Note: the PDK is modified. The flow below ran on IHP SG13G2 with a modified .lib file, in which the cells' delays, pin capacitances and power were randomly rescaled. The results are therefore not those of the original IHP SG13G2. The other PDK files (.lef, .gds, wire RC) are unchanged.

File: config.mk
export PLATFORM = ihp-sg13g2
export DESIGN_NAME = boot_loader_ctrl
export DESIGN_NICKNAME = d
export VERILOG_FILES = /design/src/rtl/boot_loader_ctrl.sv
export SDC_FILE = /design/constraint.sdc
export NUM_CORES = 1
export LEC_CHECK = 0
export BUFFER_PORTS_ARGS = -buffer_cell sg13g2_buf_2
export CAP_MARGIN = 20
export CORE_MARGIN = 25
export CORE_UTILIZATION = 35
export CTS_BUF_LIST = sg13g2_buf_2
export DETAILED_ROUTE_END_ITERATION = 7
export HOLD_SLACK_MARGIN = 0.02
export LIB_FILES = /design/modified/sg13g2_stdcell_typ_1p20V_25C.lib
export PLACE_DENSITY = 0.55
export SYNTH_ARGS = -nofsm -noshare
export SYNTH_HDL_FRONTEND = slang
export SYNTH_SLANG_ARGS = --single-unit
export TNS_END_PERCENT = 1
File: constraint.sdc
create_clock -name hwclk -period 8.4 [get_ports hwclk]
set_clock_uncertainty 0.15 [all_clocks]
set_input_delay 2.52 -clock hwclk [delete_from_list [all_inputs] [get_ports hwclk]]
set_output_delay 2.52 -clock hwclk [all_outputs]
set_load 0.01 [all_outputs]
File: src/rtl/boot_loader_ctrl.sv
// Bootloader sequencer: parses A5-framed WRITE/RUN commands from the UART,
//   streams payload bytes to program memory, and answers each frame with ACK/NAK.
// Latency: a response is issued from the cycle after the CHK/CMD/LEN byte,
//   as soon as tx_busy is low.
// Backpressure: mem_we is held until mem_ready. A byte that arrives while a
//   write is pending is dropped and the frame is NAKed. The RESP state waits on tx_busy.
// Ports:
//   hwclk, reset          clock, asynchronous active-high reset
//   rx_dv, rx_byte        received byte strobe and data
//   tx_busy, tx_start,    transmitter handshake and response byte
//   tx_byte
//   mem_we, mem_ready,    program memory write port (held request)
//   mem_addr, mem_wdata
//   core_reset, boot_done CPU reset hold, boot complete level
//   err_pulse             one cycle on NAK or inter-byte timeout
// ADDR_WIDTH is taken from the 16-bit {ADDR_H, ADDR_L} field, so it must be <= 16.
module boot_loader_ctrl #(
  parameter int ADDR_WIDTH     = 16,
  parameter int TIMEOUT_CYCLES = 120000
) (
  input  logic                  hwclk,
  input  logic                  reset,
  input  logic                  rx_dv,
  input  logic [7:0]            rx_byte,
  input  logic                  tx_busy,
  output logic                  tx_start,
  output logic [7:0]            tx_byte,
  output logic                  mem_we,
  input  logic                  mem_ready,
  output logic [ADDR_WIDTH-1:0] mem_addr,
  output logic [7:0]            mem_wdata,
  output logic                  core_reset,
  output logic                  boot_done,
  output logic                  err_pulse
);

  localparam logic [7:0] SYNC = 8'hA5;
  localparam logic [7:0] ACK  = 8'h06;
  localparam logic [7:0] NAK  = 8'h15;
  localparam int         TW   = $clog2(TIMEOUT_CYCLES + 1);
  localparam logic [TW-1:0] TLIM = TW'(TIMEOUT_CYCLES - 1);

  typedef enum logic [3:0] {
    S_IDLE, S_CMD, S_ADDR_H, S_ADDR_L, S_LEN, S_DATA, S_CHK, S_RESP, S_DONE
  } state_t;

  state_t        state, nxt;
  logic [7:0]    xor_acc;
  logic [7:0]    addr_hi;
  logic [7:0]    cnt;       // data bytes still to be received
  logic          overrun;
  logic          is_run;
  logic          run_ok;    // response being sent is the ACK of a RUN
  logic [7:0]    chk_hold;  // CHK that arrived while the last write was pending
  logic          hold_vld;
  logic [TW-1:0] tcnt;
  logic          in_frame;
  logic          timeout;
  logic [7:0]    chk_byte;
  logic          chk_avail;
  logic          chk_ok;
  logic [15:0]   addr_full;

  assign in_frame  = (state == S_CMD) || (state == S_ADDR_H) || (state == S_ADDR_L) ||
                     (state == S_LEN) || (state == S_DATA) || (state == S_CHK);
  assign timeout   = in_frame && !rx_dv && (tcnt == TLIM);
  assign chk_byte  = hold_vld ? chk_hold : rx_byte;
  assign chk_avail = hold_vld || rx_dv;
  assign chk_ok    = (chk_byte == xor_acc) && !overrun;
  assign addr_full = {addr_hi, rx_byte};

  // State register
  always_ff @(posedge hwclk or posedge reset) begin
    if (reset) state <= S_IDLE;
    else       state <= nxt;
  end

  // Next-state logic
  always_comb begin
    nxt = state;
    case (state)
      S_IDLE:   if (rx_dv && rx_byte == SYNC) nxt = S_CMD;
      S_CMD:    if (rx_dv) begin
                  if (rx_byte == 8'h01)      nxt = S_ADDR_H;
                  else if (rx_byte == 8'h02) nxt = S_CHK;
                  else                       nxt = S_RESP;
                end
      S_ADDR_H: if (rx_dv) nxt = S_ADDR_L;
      S_ADDR_L: if (rx_dv) nxt = S_LEN;
      S_LEN:    if (rx_dv) nxt = (rx_byte == 8'h00) ? S_RESP : S_DATA;
      // All data received and the last write retired.
      S_DATA:   if (cnt == 8'd0 && !mem_we) nxt = S_CHK;
      S_CHK:    if (chk_avail) nxt = S_RESP;
      S_RESP:   if (!tx_busy) nxt = run_ok ? S_DONE : S_IDLE;
      S_DONE:   nxt = S_DONE;
      default:  nxt = S_IDLE;
    endcase
    if (timeout) nxt = S_IDLE;
  end

  // Outputs. core_reset drops in the same cycle as the RUN ACK start.
  always_comb begin
    tx_start   = (state == S_RESP) && !tx_busy;
    err_pulse  = timeout || (tx_start && tx_byte == NAK);
    core_reset = !((state == S_DONE) || (tx_start && run_ok));
    boot_done  = !core_reset;
  end

  // Inter-byte timer, only running inside a frame
  always_ff @(posedge hwclk or posedge reset) begin
    if (reset)                 tcnt <= '0;
    else if (!in_frame || rx_dv) tcnt <= '0;
    else                       tcnt <= tcnt + TW'(1);
  end

  // Frame datapath
  always_ff @(posedge hwclk or posedge reset) begin
    if (reset) begin
      xor_acc   <= 8'h00;
      addr_hi   <= 8'h00;
      cnt       <= 8'h00;
      overrun   <= 1'b0;
      is_run    <= 1'b0;
      run_ok    <= 1'b0;
      chk_hold  <= 8'h00;
      hold_vld  <= 1'b0;
      tx_byte   <= 8'h00;
      mem_we    <= 1'b0;
      mem_addr  <= '0;
      mem_wdata <= 8'h00;
    end else begin
      if (mem_we && mem_ready) begin
        mem_we   <= 1'b0;
        mem_addr <= mem_addr + ADDR_WIDTH'(1);
      end
      case (state)
        S_IDLE: if (rx_dv && rx_byte == SYNC) begin
          xor_acc  <= 8'h00;
          overrun  <= 1'b0;
          is_run   <= 1'b0;
          run_ok   <= 1'b0;
          hold_vld <= 1'b0;
        end
        S_CMD: if (rx_dv) begin
          xor_acc <= xor_acc ^ rx_byte;
          if (rx_byte == 8'h02) is_run <= 1'b1;
          if (rx_byte != 8'h01 && rx_byte != 8'h02) tx_byte <= NAK;
        end
        S_ADDR_H: if (rx_dv) begin
          xor_acc <= xor_acc ^ rx_byte;
          addr_hi <= rx_byte;
        end
        S_ADDR_L: if (rx_dv) begin
          xor_acc  <= xor_acc ^ rx_byte;
          mem_addr <= addr_full[ADDR_WIDTH-1:0];
        end
        S_LEN: if (rx_dv) begin
          xor_acc <= xor_acc ^ rx_byte;
          cnt     <= rx_byte;
          if (rx_byte == 8'h00) tx_byte <= NAK;
        end
        S_DATA: if (rx_dv) begin
          if (cnt == 8'd0) begin
            // Frame's CHK byte; a second one means the sender ran ahead.
            if (hold_vld) overrun <= 1'b1;
            chk_hold <= rx_byte;
            hold_vld <= 1'b1;
          end else begin
            xor_acc <= xor_acc ^ rx_byte;
            cnt     <= cnt - 8'd1;
            if (mem_we) begin
              overrun <= 1'b1;
            end else begin
              mem_wdata <= rx_byte;
              mem_we    <= 1'b1;
            end
          end
        end
        S_CHK: if (chk_avail) begin
          tx_byte  <= chk_ok ? ACK : NAK;
          run_ok   <= chk_ok && is_run;
          hold_vld <= 1'b0;
        end
        default: ;
      endcase
      if (timeout) begin
        mem_we   <= 1'b0;
        hold_vld <= 1'b0;
      end
    end
  end

endmodule

File: ihp-sg13g2_excerpts/config.mk
# Excerpt of ihp-sg13g2/config.mk
# The design's config.mk overrides what is set with ?=.
export DONT_USE_CELLS += \
sg13g2_lgcp_1 \
sg13g2_sighold \
sg13g2_slgcp_1 \
sg13g2_dfrbp_2
export MIN_ROUTING_LAYER    ?= Metal2
export MAX_ROUTING_LAYER    ?= Metal5
File: ihp-sg13g2_excerpts/tech.lef
# Excerpt of ihp-sg13g2/lef/sg13g2_tech.lef
LAYER Metal1
  TYPE ROUTING ;
  DIRECTION HORIZONTAL ;
  PITCH 0.42 ;
  WIDTH 0.16 ;
END Metal1
LAYER Metal2
  TYPE ROUTING ;
  DIRECTION VERTICAL ;
  PITCH 0.48 ;
  WIDTH 0.20 ;
END Metal2
LAYER Metal3
  TYPE ROUTING ;
  DIRECTION HORIZONTAL ;
  PITCH 0.42 ;
  WIDTH 0.20 ;
END Metal3
LAYER Metal4
  TYPE ROUTING ;
  DIRECTION VERTICAL ;
  PITCH 0.48 ;
  WIDTH 0.20 ;
END Metal4
LAYER Metal5
  TYPE ROUTING ;
  DIRECTION HORIZONTAL ;
  PITCH 0.42 ;
  WIDTH 0.20 ;
END Metal5
# Excerpt of ihp-sg13g2/lef/sg13g2_stdcell.lef
SITE CoreSite
  CLASS CORE ;
  SIZE 0.48 BY 3.78 ;
END CoreSite
File: ihp-sg13g2_excerpts/setRC.tcl
# Excerpt of ihp-sg13g2/setRC.tcl
# Resistance in kohm and capacitance in pF, per um of wire. Final timing uses extracted values instead.
set_layer_rc -layer Metal2 -resistance 2.53519E-03 -capacitance 1.69121E-04
set_layer_rc -layer Metal3 -resistance 1.54329E-03 -capacitance 1.82832E-04
set_layer_rc -layer Metal4 -resistance 6.31424E-04 -capacitance 1.66454E-04
set_layer_rc -layer Metal5 -resistance 6.84051E-04 -capacitance 8.57431E-05
set_wire_rc -signal -resistance 2.07259E-03 -capacitance 1.73072E-04
set_wire_rc -clock -resistance 2.48603E-03 -capacitance 1.44812E-04
File: ihp-sg13g2_excerpts/modified/cells.lib
/* modified .lib (not the original values) */
/* An excerpt, not the whole library; the values are the modified ones that the flow read. It holds,
   for a selection of cell families, the type with the most total area after synthesis of the first
   run. Some cells of the worst setup path after layout of the first run are included. Some of that
   path's arcs have their delay table, with only the index points near the path's slews and loads.
   Further tables are examples, with their first few index points only. Everything else is left out.
   */
/* /design/modified/sg13g2_stdcell_typ_1p20V_25C.lib (modified) */
library (sg13g2_stdcell_typ_1p20V_25C) {
  delay_model : table_lookup;
  capacitive_load_unit (1,pf);
  leakage_power_unit : "1pW";
  time_unit : "1ns";
  voltage_unit : "1V";
  nom_voltage : 1.2;
  power_lut_template (POWER_7x7ds1) {
    variable_1 : input_transition_time;
    variable_2 : total_output_net_capacitance;
  }
  lu_table_template (TIMING_DELAY_7x7ds1) {
    variable_1 : input_net_transition;
    variable_2 : total_output_net_capacitance;
  }
  power_lut_template (passive_POWER_7x1ds1) {
    variable_1 : input_transition_time;
  }
  cell (sg13g2_a21oi_1) {
    area : 9.072;
    cell_leakage_power : 192.321;
    pin (Y) {
      direction : "output";
      function : "!((A1*A2)+B1)";
      timing () {
        related_pin : "A1";
        timing_sense : negative_unate;
        timing_type : combinational;
        cell_rise (TIMING_DELAY_7x7ds1) {
          index_1 ("0.0186, 0.0966");
          index_2 ("0.001, 0.0234");
          values ( \
            "0.0473793, 0.18049", \
            "0.0733743, 0.213274" \
          );
        }
      }
    }
    pin (A1) {
      direction : "input";
      capacitance : 0.00277281;
      rise_capacitance : 0.00274705;
      fall_capacitance : 0.00279857;
    }
    pin (A2) {
      direction : "input";
      capacitance : 0.00280553;
      rise_capacitance : 0.00284815;
      fall_capacitance : 0.00276291;
    }
    pin (B1) {
      direction : "input";
      capacitance : 0.00264803;
      rise_capacitance : 0.0027129;
      fall_capacitance : 0.00258317;
    }
  }
  cell (sg13g2_and4_1) {
    area : 14.5152;
    cell_leakage_power : 157.985;
    pin (X) {
      direction : "output";
      function : "(A*B*C*D)";
      timing () {
        related_pin : "A";
        timing_sense : positive_unate;
        timing_type : combinational;
        cell_rise (TIMING_DELAY_7x7ds1) {
          index_1 ("0.0186, 0.0966");
          index_2 ("0.001, 0.0234");
          values ( \
            "0.163848, 0.283176", \
            "0.207158, 0.327475" \
          );
        }
      }
    }
    pin (A) {
      direction : "input";
      capacitance : 0.00248826;
      rise_capacitance : 0.00247422;
      fall_capacitance : 0.0025023;
    }
    pin (B) {
      direction : "input";
      capacitance : 0.00262058;
      rise_capacitance : 0.00265677;
      fall_capacitance : 0.00258438;
    }
    pin (C) {
      direction : "input";
      capacitance : 0.00261575;
      rise_capacitance : 0.00266172;
      fall_capacitance : 0.00256978;
    }
    pin (D) {
      direction : "input";
      capacitance : 0.00262411;
      rise_capacitance : 0.00267999;
      fall_capacitance : 0.00256822;
    }
  }
  cell (sg13g2_buf_2) {
    area : 9.072;
    cell_leakage_power : 261.425;
    pin (X) {
      direction : "output";
      function : "A";
      timing () {
        related_pin : "A";
        timing_sense : positive_unate;
        timing_type : combinational;
        cell_rise (TIMING_DELAY_7x7ds1) {
          index_1 ("0.0186, 0.0966");
          index_2 ("0.001, 0.0468");
          values ( \
            "0.0734495, 0.165325", \
            "0.122496, 0.215787" \
          );
        }
        cell_fall (TIMING_DELAY_7x7ds1) {
          index_1 ("0.0186, 0.0966, 0.174");
          index_2 ("0.001, 0.0468, 0.078");
          values ( \
            "0.0799725, 0.160564, 0.206595", \
            "0.127501, 0.209795, 0.255937", \
            "0.158748, 0.243538, 0.289881" \
          );
        }
      }
    }
    pin (A) {
      direction : "input";
      capacitance : 0.00275022;
      rise_capacitance : 0.00279615;
      fall_capacitance : 0.0027043;
    }
  }
  cell (sg13g2_dfrbpq_1) {
    area : 48.9888;
    cell_leakage_power : 602.409;
    pin (Q) {
      direction : "output";
      function : "IQ";
      timing () {
        related_pin : "CLK";
        timing_sense : non_unate;
        timing_type : rising_edge;
        cell_rise (TIMING_DELAY_7x7ds1) {
          index_1 ("0.0186, 0.0966");
          index_2 ("0.001, 0.0234, 0.039");
          values ( \
            "0.171943, 0.243712, 0.291359", \
            "0.213271, 0.285672, 0.333447" \
          );
        }
      }
    }
    pin (CLK) {
      direction : "input";
      capacitance : 0.00282507;
      rise_capacitance : 0.00302874;
      fall_capacitance : 0.00258746;
      internal_power () {
        rise_power (passive_POWER_7x1ds1) {
          index_1 ("0.0186, 0.0966, 0.174");
          values ( \
            "0.00607574, 0.00586328, 0.00587779" \
          );
        }
      }
    }
    pin (D) {
      direction : "input";
      capacitance : 0.00144801;
      rise_capacitance : 0.00143772;
      fall_capacitance : 0.00145831;
    }
    pin (RESET_B) {
      direction : "input";
      capacitance : 0.00518839;
      rise_capacitance : 0.00519852;
      fall_capacitance : 0.00517995;
    }
    ff (IQ,IQN) {
      clear : "RESET_B'";
      clocked_on : "CLK";
      next_state : "D";
    }
  }
  cell (sg13g2_inv_1) {
    area : 5.4432;
    cell_leakage_power : 126.636;
    pin (Y) {
      direction : "output";
      function : "!(A)";
      timing () {
        related_pin : "A";
        timing_sense : negative_unate;
        timing_type : combinational;
        cell_rise (TIMING_DELAY_7x7ds1) {
          index_1 ("0.0186, 0.0966");
          index_2 ("0.001, 0.0234, 0.039");
          values ( \
            "0.024472, 0.101027, 0.152483", \
            "0.0474017, 0.151581, 0.205087" \
          );
        }
      }
    }
    pin (A) {
      direction : "input";
      capacitance : 0.00295347;
      rise_capacitance : 0.00300678;
      fall_capacitance : 0.00290018;
    }
  }
  cell (sg13g2_mux2_1) {
    area : 18.144;
    cell_leakage_power : 381.825;
    pin (X) {
      direction : "output";
      function : "(!S*A0)+(S*A1)";
      timing () {
        related_pin : "A0";
        timing_sense : positive_unate;
        timing_type : combinational;
        cell_rise (TIMING_DELAY_7x7ds1) {
          index_1 ("0.0186, 0.0966, 0.174");
          index_2 ("0.001, 0.0234");
          values ( \
            "0.0917597, 0.173782", \
            "0.133007, 0.215416", \
            "0.161076, 0.244522" \
          );
        }
      }
      internal_power () {
        related_pin : "S";
        rise_power (POWER_7x7ds1) {
          index_1 ("0.0186, 0.0966, 0.174");
          index_2 ("0.001, 0.0234");
          values ( \
            "0.00526453, 0.00548527", \
            "0.00521155, 0.0054211", \
            "0.00519345, 0.00536194" \
          );
        }
      }
    }
    pin (A0) {
      direction : "input";
      capacitance : 0.00297519;
      rise_capacitance : 0.00302062;
      fall_capacitance : 0.00292975;
    }
    pin (A1) {
      direction : "input";
      capacitance : 0.00308653;
      rise_capacitance : 0.00313178;
      fall_capacitance : 0.00304128;
    }
    pin (S) {
      direction : "input";
      capacitance : 0.00540383;
      rise_capacitance : 0.00545335;
      fall_capacitance : 0.00535431;
    }
  }
  cell (sg13g2_nand2_1) {
    area : 7.2576;
    cell_leakage_power : 82.0581;
    pin (Y) {
      direction : "output";
      function : "!(A*B)";
      timing () {
        related_pin : "A";
        timing_sense : negative_unate;
        timing_type : combinational;
        cell_rise (TIMING_DELAY_7x7ds1) {
          index_1 ("0.3294, 0.6408");
          index_2 ("0.001, 0.0234, 0.039");
          values ( \
            "0.0646415, 0.207058, 0.267472", \
            "0.0789801, 0.280061, 0.361574" \
          );
        }
      }
    }
    pin (A) {
      direction : "input";
      capacitance : 0.00328996;
      rise_capacitance : 0.00333751;
      fall_capacitance : 0.00324241;
    }
    pin (B) {
      direction : "input";
      capacitance : 0.00339506;
      rise_capacitance : 0.00352947;
      fall_capacitance : 0.00326063;
    }
  }
  cell (sg13g2_nand4_1) {
    area : 10.8864;
    pin (Y) {
      direction : "output";
      function : "!(A*B*C*D)";
      timing () {
        related_pin : "A";
        timing_sense : negative_unate;
        timing_type : combinational;
        cell_fall (TIMING_DELAY_7x7ds1) {
          index_1 ("0.0966, 0.174");
          index_2 ("0.001, 0.0234, 0.039, 0.0648");
          values ( \
            "0.0799524, 0.258721, 0.376766, 0.571413", \
            "0.0976349, 0.290635, 0.409424, 0.604148" \
          );
        }
      }
    }
    pin (A) {
      direction : "input";
      capacitance : 0.00327297;
      rise_capacitance : 0.00330882;
      fall_capacitance : 0.00323712;
    }
    pin (B) {
      direction : "input";
      capacitance : 0.00343179;
      rise_capacitance : 0.00354196;
      fall_capacitance : 0.00332161;
    }
    pin (C) {
      direction : "input";
      capacitance : 0.00345314;
      rise_capacitance : 0.0035778;
      fall_capacitance : 0.00332848;
    }
    pin (D) {
      direction : "input";
      capacitance : 0.00341925;
      rise_capacitance : 0.00355825;
      fall_capacitance : 0.00328026;
    }
  }
  cell (sg13g2_nor2_1) {
    area : 7.2576;
    cell_leakage_power : 120.239;
    pin (Y) {
      direction : "output";
      function : "!(A+B)";
    }
    pin (A) {
      direction : "input";
      capacitance : 0.00240214;
      rise_capacitance : 0.00237962;
      fall_capacitance : 0.00242465;
    }
    pin (B) {
      direction : "input";
      capacitance : 0.00230606;
      rise_capacitance : 0.00236429;
      fall_capacitance : 0.00224782;
    }
  }
  cell (sg13g2_nor3_1) {
    area : 9.072;
    pin (Y) {
      direction : "output";
      function : "!(A+B+C)";
      timing () {
        related_pin : "A";
        timing_sense : negative_unate;
        timing_type : combinational;
        cell_rise (TIMING_DELAY_7x7ds1) {
          index_1 ("0.0186, 0.0966");
          index_2 ("0.001, 0.0234");
          values ( \
            "0.0905846, 0.32521", \
            "0.120761, 0.357521" \
          );
        }
      }
    }
    pin (A) {
      direction : "input";
      capacitance : 0.00237867;
      rise_capacitance : 0.0023464;
      fall_capacitance : 0.00241094;
    }
    pin (B) {
      direction : "input";
      capacitance : 0.00238759;
      rise_capacitance : 0.00237999;
      fall_capacitance : 0.00239519;
    }
    pin (C) {
      direction : "input";
      capacitance : 0.00229002;
      rise_capacitance : 0.00235118;
      fall_capacitance : 0.00222886;
    }
  }
  cell (sg13g2_o21ai_1) {
    area : 9.072;
    cell_leakage_power : 189.96;
    pin (Y) {
      direction : "output";
      function : "!((A1+A2)*B1)";
      timing () {
        related_pin : "A1";
        timing_sense : negative_unate;
        timing_type : combinational;
        cell_rise (TIMING_DELAY_7x7ds1) {
          index_1 ("0.0186, 0.0966");
          index_2 ("0.001, 0.0234");
          values ( \
            "0.0735256, 0.24599", \
            "0.104883, 0.281635" \
          );
        }
      }
      internal_power () {
        related_pin : "B1";
        rise_power (POWER_7x7ds1) {
          index_1 ("0.0186, 0.0966, 0.174");
          index_2 ("0.001, 0.0234, 0.039");
          values ( \
            "0.00144996, 0.00188966, 0.00188313", \
            "0.00131865, 0.00168758, 0.00172094", \
            "0.0014456, 0.00156373, 0.00168047" \
          );
        }
      }
    }
    pin (A1) {
      direction : "input";
      capacitance : 0.00256238;
      rise_capacitance : 0.00263278;
      fall_capacitance : 0.00249198;
    }
    pin (A2) {
      direction : "input";
      capacitance : 0.00253886;
      rise_capacitance : 0.00268093;
      fall_capacitance : 0.00239678;
    }
    pin (B1) {
      direction : "input";
      capacitance : 0.00243932;
      rise_capacitance : 0.00250771;
      fall_capacitance : 0.00237093;
    }
  }
  cell (sg13g2_or3_1) {
    area : 12.7008;
    cell_leakage_power : 251.161;
    pin (X) {
      direction : "output";
      function : "(A+B+C)";
    }
    pin (A) {
      direction : "input";
      capacitance : 0.00199756;
      rise_capacitance : 0.0020057;
      fall_capacitance : 0.00198942;
    }
    pin (B) {
      direction : "input";
      capacitance : 0.00194628;
      rise_capacitance : 0.00197457;
      fall_capacitance : 0.00191798;
    }
    pin (C) {
      direction : "input";
      capacitance : 0.00185037;
      rise_capacitance : 0.00192453;
      fall_capacitance : 0.00177622;
    }
  }
  cell (sg13g2_or4_1) {
    area : 14.5152;
    pin (X) {
      direction : "output";
      function : "(A+B+C+D)";
      timing () {
        related_pin : "A";
        timing_sense : positive_unate;
        timing_type : combinational;
        cell_fall (TIMING_DELAY_7x7ds1) {
          index_1 ("0.0186, 0.0966");
          index_2 ("0.001, 0.0234, 0.039");
          values ( \
            "0.141607, 0.207702, 0.23891", \
            "0.161508, 0.227587, 0.259341" \
          );
        }
      }
    }
    pin (A) {
      direction : "input";
      capacitance : 0.00199264;
      rise_capacitance : 0.00200279;
      fall_capacitance : 0.0019825;
    }
    pin (B) {
      direction : "input";
      capacitance : 0.00192281;
      rise_capacitance : 0.00194983;
      fall_capacitance : 0.00189579;
    }
    pin (C) {
      direction : "input";
      capacitance : 0.00189758;
      rise_capacitance : 0.00193683;
      fall_capacitance : 0.00185833;
    }
    pin (D) {
      direction : "input";
      capacitance : 0.00183436;
      rise_capacitance : 0.00191466;
      fall_capacitance : 0.00175407;
    }
  }
  cell (sg13g2_tielo) {
    area : 7.2576;
    cell_leakage_power : 87.929;
    pin (L_LO) {
      direction : "output";
      function : "0";
    }
  }
  cell (sg13g2_xor2_1) {
    area : 14.5152;
    cell_leakage_power : 290.163;
    pin (X) {
      direction : "output";
      function : "(A^B)";
      timing () {
        related_pin : "A";
        timing_sense : non_unate;
        timing_type : combinational;
        cell_rise (TIMING_DELAY_7x7ds1) {
          index_1 ("0.0186, 0.0966, 0.174");
          index_2 ("0.001, 0.0234, 0.039");
          values ( \
            "0.0822167, 0.266934, 0.393446", \
            "0.122275, 0.313274, 0.440198", \
            "0.14679, 0.352282, 0.480269" \
          );
        }
      }
    }
    pin (A) {
      direction : "input";
      capacitance : 0.00459622;
      rise_capacitance : 0.00465092;
      fall_capacitance : 0.0045415;
    }
    pin (B) {
      direction : "input";
      capacitance : 0.00410849;
      rise_capacitance : 0.00417342;
      fall_capacitance : 0.00404356;
    }
  }
}
Results with the modified .lib:
# The excerpt's cells in the synthesized netlist of the first run
synth_cells_by_type:
  columns: ["cell", "count", "area_um2"]
  rows:
  - ["dfrbpq_1", 85, 4164.0]
  - ["mux2_1", 27, 489.9]
  - ["o21ai_1", 49, 444.5]
  - ["xor2_1", 27, 391.9]
  - ["nand2_1", 48, 348.4]
  - ["nor2_1", 33, 239.5]
  - ["buf_2", 17, 154.2]
  - ["nand4_1", 13, 141.5]
  - ["a21oi_1", 15, 136.1]
  - ["inv_1", 23, 125.2]
  - ["nor3_1", 13, 117.9]
  - ["and4_1", 7, 101.6]
  - ["or3_1", 4, 50.8]
  - ["or4_1", 1, 14.5]
  - ["tielo", 1, 7.3]
  - ["types not in the excerpt (23)", 141, 1614.4]
  - ["total", 504, 8541.8]

# Slew, load and delay along the final worst setup path of the first run
# Extracted parasitics: loads include the wires, and delays are computed at the effective capacitance, not at the whole load.
layout_launch:
  path_type: "input to output"
  port_arrival_ns: 2.5200
layout_arcs:
  columns: ["cell", "arc", "edges", "wire_delay_in_ns", "input_transition_ns", "fanout", "output_load_pF", "arc_delay_ns", "t_out_ns"]
  rows:
  - ["buf_2", "A->X", "fall->fall", 0.0001, 0.0002, 3, 0.0136, 0.0908, 2.6109]
  - ["or4_1", "A->X", "fall->fall", 0.0002, 0.0425, 5, 0.0206, 0.2054, 2.8165]
  - ["nor3_1", "A->Y", "fall->rise", 0.0003, 0.0779, 1, 0.0046, 0.1516, 2.9684]
  - ["nand4_1", "A->Y", "rise->fall", 0.0000, 0.1262, 7, 0.0338, 0.3492, 3.3176]
  - ["nand2_1", "A->Y", "fall->rise", 0.0008, 0.3752, 1, 0.0039, 0.0864, 3.4048]
  - ["buf_2", "A->X", "rise->rise", 0.0000, 0.0779, 1, 0.0131, 0.1352, 3.5400]
layout_capture:
  t_arrival_ns: 3.5402
  t_required_ns: 5.7300
  setup_slack_ns: 2.1898

Results with the modified .lib:
==> results of run 1 <==
[stage by stage]
| step | cell area, µm² | hold WS, ns |
|---|---|---|
| global placement | 8780 | 0.147 |
| global route | 8990 | 0.195 |
| CTS | 8990 | 0.179 |
| floorplan | 8560 | 0.134 |
| finish | 8990 | 0.180 |
| detailed placement | 8780 | 0.150 |
[power by group through the flow]
stage	combinational (mW)	clock, mW	sequential, mW
final	0.334	0.118	0.492
after global routing	0.382	0.139	0.507
after CTS	0.339	0.123	0.493
after detailed placement	0.336	0	0.500
after global placement	0.332	0	0.497
after floorplan	0.243	0	0.490
[per-layer routing]
metal	track usage [%]	wire length (µm)
Metal2	13.0	8760
Metal5	0	26
Metal3	8.36	7120
Metal4	0	295
[kinds of logic (layout without fill, tap and decap cells)]
group,Yosys count,in the layout,synth area share [%]
other,1,4,0.0850
DFF,85,85,48.7
and+or+nand+nor,201,201,21.6
muxes,27,27,5.74
AOI/OAI and AO/OA,78,78,8.66
buffers and inverters,65,136,7.14
xor gates and xnor gates,47,47,7.99
[path summary, 6_finish.rpt]
path | from | to | slack [ns] | cells after the start
max in group asynchronous | reset | cnt[3] | 4.71 | 5
hold reg to reg | addr_hi[2] | mem_addr[10] | 0.18 | 2
setup / recovery | rx_dv | err_pulse | 2.19 | 6
min in group asynchronous | reset | mem_addr[5] | 2.32 | 2
setup reg to reg | state[0] | chk_hold[3] | 5.90 | 8
hold / removal | addr_hi[2] | mem_addr[10] | 0.18 | 2
[critical path: cells and delay by family]
kind	cells	cell delay [ns]
buffers and inverters	2	0.23
and+or+nand+nor	4	0.80
[Yosys cell counts]
cell type	count
buf_4	7
or4_1	1
or3_1	4
o21ai_1	49
and2_2	1
a21o_2	1
nor2b_1	7
tielo	1
nor2_1	33
nand3_1	16
and2_1	6
nand2b_1	24
or2_1	4
nand2_1	48
inv_1	23
nor3_2	3
and3_1	5
nor2_2	2
xnor2_1	20
buf_2	17
nor4_1	5
nand3b_1	4
a21o_1	2
and4_1	7
buf_8	6
and4_2	1
nand2b_2	1
mux2_1	27
nand4_1	13
dfrbpq_1	85
buf_1	12
nor3_1	13
xor2_1	27
nor2b_2	1
a22oi_1	11
nand2_2	1
and3_2	1
a21oi_1	15
[final cells by class]
type / count / area share, %
Tie cell: 4 / 0.323
Clock inverter: 11 / 0.666
Multi-Input combinational cell: 353 / 41.8
Timing Repair Buffer: 85 / 7.77
Inverter: 23 / 1.39
Sequential cell: 85 / 46.3
Clock buffer: 17 / 1.72
[sequential cells by signal, summed over array words and instances (netlist names), 4 cells and up]
name       cells
state          4
mem_wdata      8
mem_addr      16
cnt            8
xor_acc        8
addr_hi        8
chk_hold       8
tcnt          17
==> metrics.log, run 1 <==
[metrics] violations in the final reports: fanout limit
[metrics] HPWL Detailed: 12,500 µm
[metrics] synthesized area divided by synthesized cell count: 16.9 µm²
[metrics] register area share after synthesis: 48.7%
[metrics] cell with the biggest individual delay on the critical path: nand4_1
[metrics] unrepaired setup endpoints after global routing: no
[metrics] Worst Tran Pin Value: 0.988 ns
[metrics] Die Width: 206 µm
[metrics] worst path cell trace: buf_2 -> or4_1 -> nor3_1 -> nand4_1 -> nand2_1 -> buf_2
[metrics] static leakage power: 1410 nW
[metrics] total I/O pin count: 50
[metrics] overall track demand over capacity in global routing: 5.23%
[metrics] number of buffers added by the clock tree synthesis step: 17
[metrics] worst-path maximum fanout: 7
[metrics] Clock Pin Slew Worst Setup and Hold Paths: 0.09 ns
[metrics] number of endpoints with negative hold slack in the final report: 0
[metrics] number of instances resized during post-cts repair: 0
[metrics] largest area contributor in the synthesized netlist: dfrbpq_1
[metrics] final period utilization: 73.9%
[metrics] master cell of the clock root buffer: buf_2
[metrics] Final WS setup: ~2.2 ns
[metrics] post-synthesis cell count: about 500
[metrics] worst-skew pair later-pin latency: 0.48 ns
[metrics] multi-input logic area: 0.00376 mm²
[metrics] Worst Path Required: 5.73 ns
[metrics] most numerous cell on the critical path: buf_2
[metrics] total of max-cap violations: 0
[metrics] # diodes: 0
[metrics] net switching share of the total power: 39.7%
[metrics] fraction of power consumed by combinational cells: 35.4%
[metrics] cell-internal power: 0.568 mW
[metrics] most common library cell in the layout ignoring fill and taps: dfrbpq_1
[metrics] max-fanout violation count: 1
[metrics] nets: 582
[metrics] antenna violation net count after detailed routing: 0
[metrics] commonest cells after routing, fill and taps aside: dfrbpq_1 (85), buf_2 (62), o21ai_1 (49)
[metrics] VDD IR max: 1740 µV
[metrics] count of final setup violators: 0
[metrics] well tap count: 0
[metrics] synthesis-to-layout area growth: 5.27%
[metrics] # port buffers: 45
[metrics] via count: 3,675
[metrics] path category of the worst min-delay check: reg -> reg
[metrics] filler instances: 1,505
[metrics] max-slew headroom at the worst pin: about three fifths
[metrics] die outline area: 0.0425 mm²
[metrics] largest net degree at the start of global routing: 17
[metrics] Final Total Pwr: around 0.94 mW
[metrics] number of distinct standard cells referenced by the synthesized netlist: 38
[metrics] antenna violations before repair: 0
[metrics] Critical Path Max Stage Delay: 0.35 ns
[metrics] weighted congestion reported at the end of routability-driven placement: approximately 0.53
[metrics] crit path capture type: primary output
[metrics] CTS H-tree depth: 4
[metrics] number of rows in the core area: 40
[metrics] share of post-route cells with drive strength above 1: 12.8%
[metrics] final cell count without fillers: 578
[metrics] total core area: roughly 0.024 mm²
[metrics] portion of total power attributed to sequential cells: 52.1%
[metrics] Pins Over Slew Limit: 0
[metrics] Starting DRT DRC Count: roughly 170
[metrics] Hold Buf Count CTS: 0
[metrics] power density normalized to cell area: 105 mW/mm²
[metrics] vias per inst: 6.36
[metrics] min cycle time layout: 6.21 ns
[metrics] share of Yosys cell area claimed by the top area cell type: 48.7%
[metrics] DRC violation count after routing: 0
[metrics] Synth Warn #: 1
[metrics] pre-CTS setup slack: approximately 2.2 ns
[metrics] Post-Place Cells: 550
[metrics] height of the die: 206 µm
[metrics] final global-route overflow total: 0
[metrics] Clock Sinks: 85
[metrics] FF+latch area: between 0.004 and 0.005 mm²
[metrics] WS Path Type: in -> out
[metrics] average wire per cell in the routed design: 28.0 µm
[metrics] number of global-route vias before repair: 3,790
[metrics] CTS tree: done
[metrics] clock buffer depth: 2
[metrics] global-route wire length before repair: about 25,000 µm
[metrics] detailed-router iteration count before antenna repair: 4
[metrics] main area contributors after synthesis: dfrbpq_1 (49%), mux2_1 (5.7%), o21ai_1 (5.2%)
[metrics] overall routed net length: 16,200 µm
[metrics] signal arrival time at the worst endpoint: 3.54 ns
[metrics] Seq cells post-synth: 85
[metrics] net switching power of the design: 0.374 mW
[metrics] Peak Freq: 0.161 GHz
[metrics] clock network power share: 12.5%
[metrics] utilization of the core after routing: 38.2%
[metrics] critical path launch point type: input pin
[metrics] run status: finished, violations left
[metrics] effective utilization at floorplan: 36.3%
[metrics] summed negative setup slack over all endpoints: 0 ns
[metrics] Post CTS Setup Buffer Count: 0
[metrics] area of the mapped netlist: between 0.008 and 0.009 mm²
Power figures use the tool's default switching activity.
==> inputs of run 2 (changes only) <==
--- a/config.mk
+++ b/config.mk
@@ -5,6 +5,7 @@
 export SDC_FILE = /design/constraint.sdc
 export NUM_CORES = 1
 export LEC_CHECK = 0
+export ABC_AREA = 1
 export BUFFER_PORTS_ARGS = -buffer_cell sg13g2_buf_2
 export CAP_MARGIN = 20
 export CORE_MARGIN = 25
==> constraint.sdc (replaced) <==
create_clock -name hwclk -period 6.3 [get_ports hwclk]
set_clock_uncertainty 0.15 [all_clocks]
set_input_delay 1.89 -clock hwclk [delete_from_list [all_inputs] [get_ports hwclk]]
set_output_delay 1.89 -clock hwclk [all_outputs]
set_load 0.01 [all_outputs]
Results with the modified .lib:
==> run 2 against run 1 <==
The flow still finishes with violations (fanout limit). Final cell count rose by 5.0%. Die area down 5.7%. Synthesized cell count grew 3.8%. Cell area decreased by 4.7%. Flip-flop and latch count unchanged. Global-route usage rose by 0.14 points. Critical path depth grew 2. First-iteration DRC count shrank 11%. Total power up 24%. Clock-buffer cell count did not move. Non-clock buffer count shrank 13. Highest routed layer is now Metal4.
==> metrics.log, run 2 <==
[metrics] flip-flop count of the largest register after layout: 17
[metrics] path length in cells of the critical path: 8
[metrics] Pins Over Slew Limit: 0
[metrics] # port buffers: 45
[metrics] antenna violation net count after detailed routing: 0
[metrics] count of final setup violators: 0
[metrics] Seq cells post-synth: 85
[metrics] average wire per cell in the routed design: 25.4 µm
[metrics] number of global-route vias before repair: 3,813
[metrics] total core area: 0.0221 mm²
[metrics] overall routed net length: 15,400 µm
[metrics] top cells by count, synth: dfrbpq_1 (85), inv_1 (74), o21ai_1 (71)
[metrics] power density normalized to cell area: around 140 mW/mm²
[metrics] Worst Tran Pin Value: around 0.66 ns
[metrics] weighted congestion reported at the end of routability-driven placement: 0.527
[metrics] worst-path maximum fanout: 8
[metrics] multi-input logic area: approximately 0.0032 mm²
[metrics] well tap count: 0
[metrics] overall track demand over capacity in global routing: under 10%
[metrics] worst setup path endpoint: err_pulse
[metrics] main area contributors after synthesis: dfrbpq_1 (53%), o21ai_1 (8.1%), nand2_1 (5.9%)
[metrics] via count: 3,620
[metrics] Reg2Reg Launch Point: state[0]
[metrics] signal arrival time at the worst endpoint: 2.96 ns
[metrics] Die Width: 200 µm
[metrics] HPWL Detailed: 11,800 µm
[metrics] Metal3 routed WL: 7230 µm
[metrics] number of rows in the core area: 39
[metrics] FF+latch area: 0.00416 mm²
[metrics] Worst Path Required: 4.26 ns
[metrics] number of endpoints with negative hold slack in the final report: 0
[metrics] path category of the worst min-delay check: reg -> reg
[metrics] Post-synth top flop: dfrbpq_1
[metrics] Largest delay share family, worst path: buffers and inverters
[metrics] # diodes: 0
[metrics] endpoint of the lowest-slack register-to-register path: xor_acc[3]
[metrics] Final Total Pwr: 1.17 mW
[metrics] unrepaired setup endpoints after global routing: no
[metrics] summed negative setup slack over all endpoints: 0 ns
[metrics] worst path cell trace: buf_2 -> inv_1 -> nand2_1 -> nand2_1 -> nand3b_1 -> inv_1 -> a21o_1 -> buf_2
[metrics] max-slew headroom at the worst pin: 73.8%
[metrics] register with the highest flop count: tcnt
[metrics] worst-skew pair later-pin latency: 0.48 ns
[metrics] run status: finished, violations left
[metrics] setup slack, reg-to-reg: approximately 4.0 ns
[metrics] filler instances: 1,477
[metrics] number of buffers added by the clock tree synthesis step: 17
[metrics] area of the mapped netlist: ~0.0079 mm²
[metrics] cell with the biggest individual delay on the critical path: nand3b_1
[metrics] synthesis-to-layout area growth: 8.38%
[metrics] critical path launch point type: input pin
[metrics] Peak Freq: ~0.2 GHz
[metrics] Critical Path Max Stage Delay: 0.24 ns
[metrics] final global-route overflow total: 0
[metrics] global-route wire length before repair: 24,400 µm
[metrics] commonest cells after routing, fill and taps aside: inv_1 (85), dfrbpq_1 (85), o21ai_1 (71)
[metrics] Post CTS Setup Buffer Count: 0
[metrics] antenna violations before repair: 0
[metrics] largest net degree at the start of global routing: 17
[metrics] Clock Pin Slew Worst Setup and Hold Paths: 0.09 ns
[metrics] VDD IR max: 846 µV
[metrics] number of instances resized during post-cts repair: 0
[metrics] die outline area: around 0.04 mm²
[metrics] effective utilization at floorplan: 35.8%
[metrics] synthesized area divided by synthesized cell count: 15.1 µm²
[metrics] Starting DRT DRC Count: about 150
[metrics] final period utilization: between 70% and 80%
[metrics] CTS tree: done
[metrics] total Metal4 wirelength after detailed routing: 78 µm
[metrics] Hold Buf Count CTS: 0
[metrics] cell with the most instances after synthesis: dfrbpq_1
[metrics] total of max-cap violations: 0
[metrics] registers with the highest flip-flop counts: tcnt x17, mem_addr x16
[metrics] crit path capture type: primary output
[metrics] total I/O pin count: 50
[metrics] launching element of the worst setup path: rx_dv
[metrics] static leakage power: 1290 nW
[metrics] register area share after synthesis: 52.7%
[metrics] share of post-route cells with drive strength above 1: 12.9%
[metrics] count of buffer and inverter cells on the critical path: 4
[metrics] largest area contributor in the synthesized netlist: dfrbpq_1
[metrics] detailed-router iteration count before antenna repair: 5
[metrics] master cell of the clock root buffer: buf_2
[metrics] logic depth of the worst register-to-register path: 13
[metrics] Clock Sinks: 85
[metrics] clock buffer depth: 2
[metrics] violations in the final reports: fanout limit
[metrics] WL Metal2: 8080 µm
[metrics] nets: between 600 and 700
[metrics] Synth Warn #: 1
[metrics] post-synthesis cell count: 523
[metrics] height of the die: 200 µm
[metrics] max-fanout violation count: 1
[metrics] WS Path Type: in -> out
[metrics] number of distinct standard cells referenced by the synthesized netlist: 30
[metrics] share of Yosys cell area claimed by the top area cell type: between 50% and 60%
[metrics] min cycle time layout: 5.00 ns
[metrics] CTS H-tree depth: 4
[metrics] DRC violation count after routing: 0
[metrics] vias per inst: 5.96
==> run 2: cell count changes after synthesis, moves of 15 or more <==
cell      previous run  this run
nor2_1              33        55
nand2b_1            24         9
nand2_1             48        64
mux2_1              27         2
inv_1               23        74
o21ai_1             49        71
nand3_1             16        32
==> run 2: final cells by class <==
cell class	instances	share of cell area, %
Clock inverter	11	0.699
Inverter	74	4.70
Multi-Input combinational cell	344	36.8
Sequential cell	85	48.6
Clock buffer	17	1.80
Timing Repair Buffer	72	7.05
Tie cell	4	0.339
==> run 2: stage by stage <==
stage / instances / setup slack [ns] / area (µm²) / hold slack, ns / util [%]
after floorplan: 526 / 1.51 / 7930 / 0.123 / -
after global placement: 579 / 1.35 / 8350 / 0.139 / 37.8
after detailed placement: 579 / 1.28 / 8350 / 0.142 / 37.8
after CTS: 607 / 1.27 / 8570 / 0.171 / 38.8
after global routing: 607 / 1.13 / 8570 / 0.188 / 38.8
final: 607 / 1.30 / 8570 / 0.165 / 38.8
==> run 2: kinds of logic after synthesis <==
family | synth area share (%)
AO/OA/AOI/OAI | 11.9
XOR/XNOR | 3.49
buffers and inverters | 7.34
flip-flops | 52.7
multiplexers | 0.459
other | 0.0918
AND/OR/NAND/NOR | 24.0
==> run 2: worst min path at each step <==
stage	startpoint	endpoint	cells past startpoint
floorplan	tcnt[0]	tcnt[0]	1
global placement	tcnt[0]	tcnt[0]	1
detailed placement	tcnt[0]	tcnt[0]	1
CTS	tcnt[0]	tcnt[0]	1
global route	tcnt[0]	tcnt[0]	1
finish	tcnt[0]	tcnt[0]	1
==> run 2: routing by layer <==
metal | up-vias | GRT usage (%) | share of wire, %
Metal1 | 1927 | - | -
Metal2 | 1667 | 12.7 | 53
Metal3 | 26 | 9.13 | 47
Metal4 | 0 | 0 | 0.51
Metal5 | - | 0 | 0
==> run 2: power by group <==
part	total [mW]	internal, mW	switching [mW]
sequential	0.602	0.525	0.0770
clock	0.156	0.0327	0.123
combinational	0.414	0.131	0.283
total	1.17	0.689	0.482
==> run 2: worst register-to-register path, stage by stage (launching register included) <==
cell,delay (ns)
dfrbpq_1,0.27
inv_1,0.16
nand2_1,0.09
nor2_1,0.16
nand2_1,0.11
o21ai_1,0.06
inv_1,0.08
nand2_1,0.07
nand2_1,0.06
a221oi_1,0.30
buf_1,0.25
buf_1,0.24
nand3_1,0.10
o21ai_1,0.06
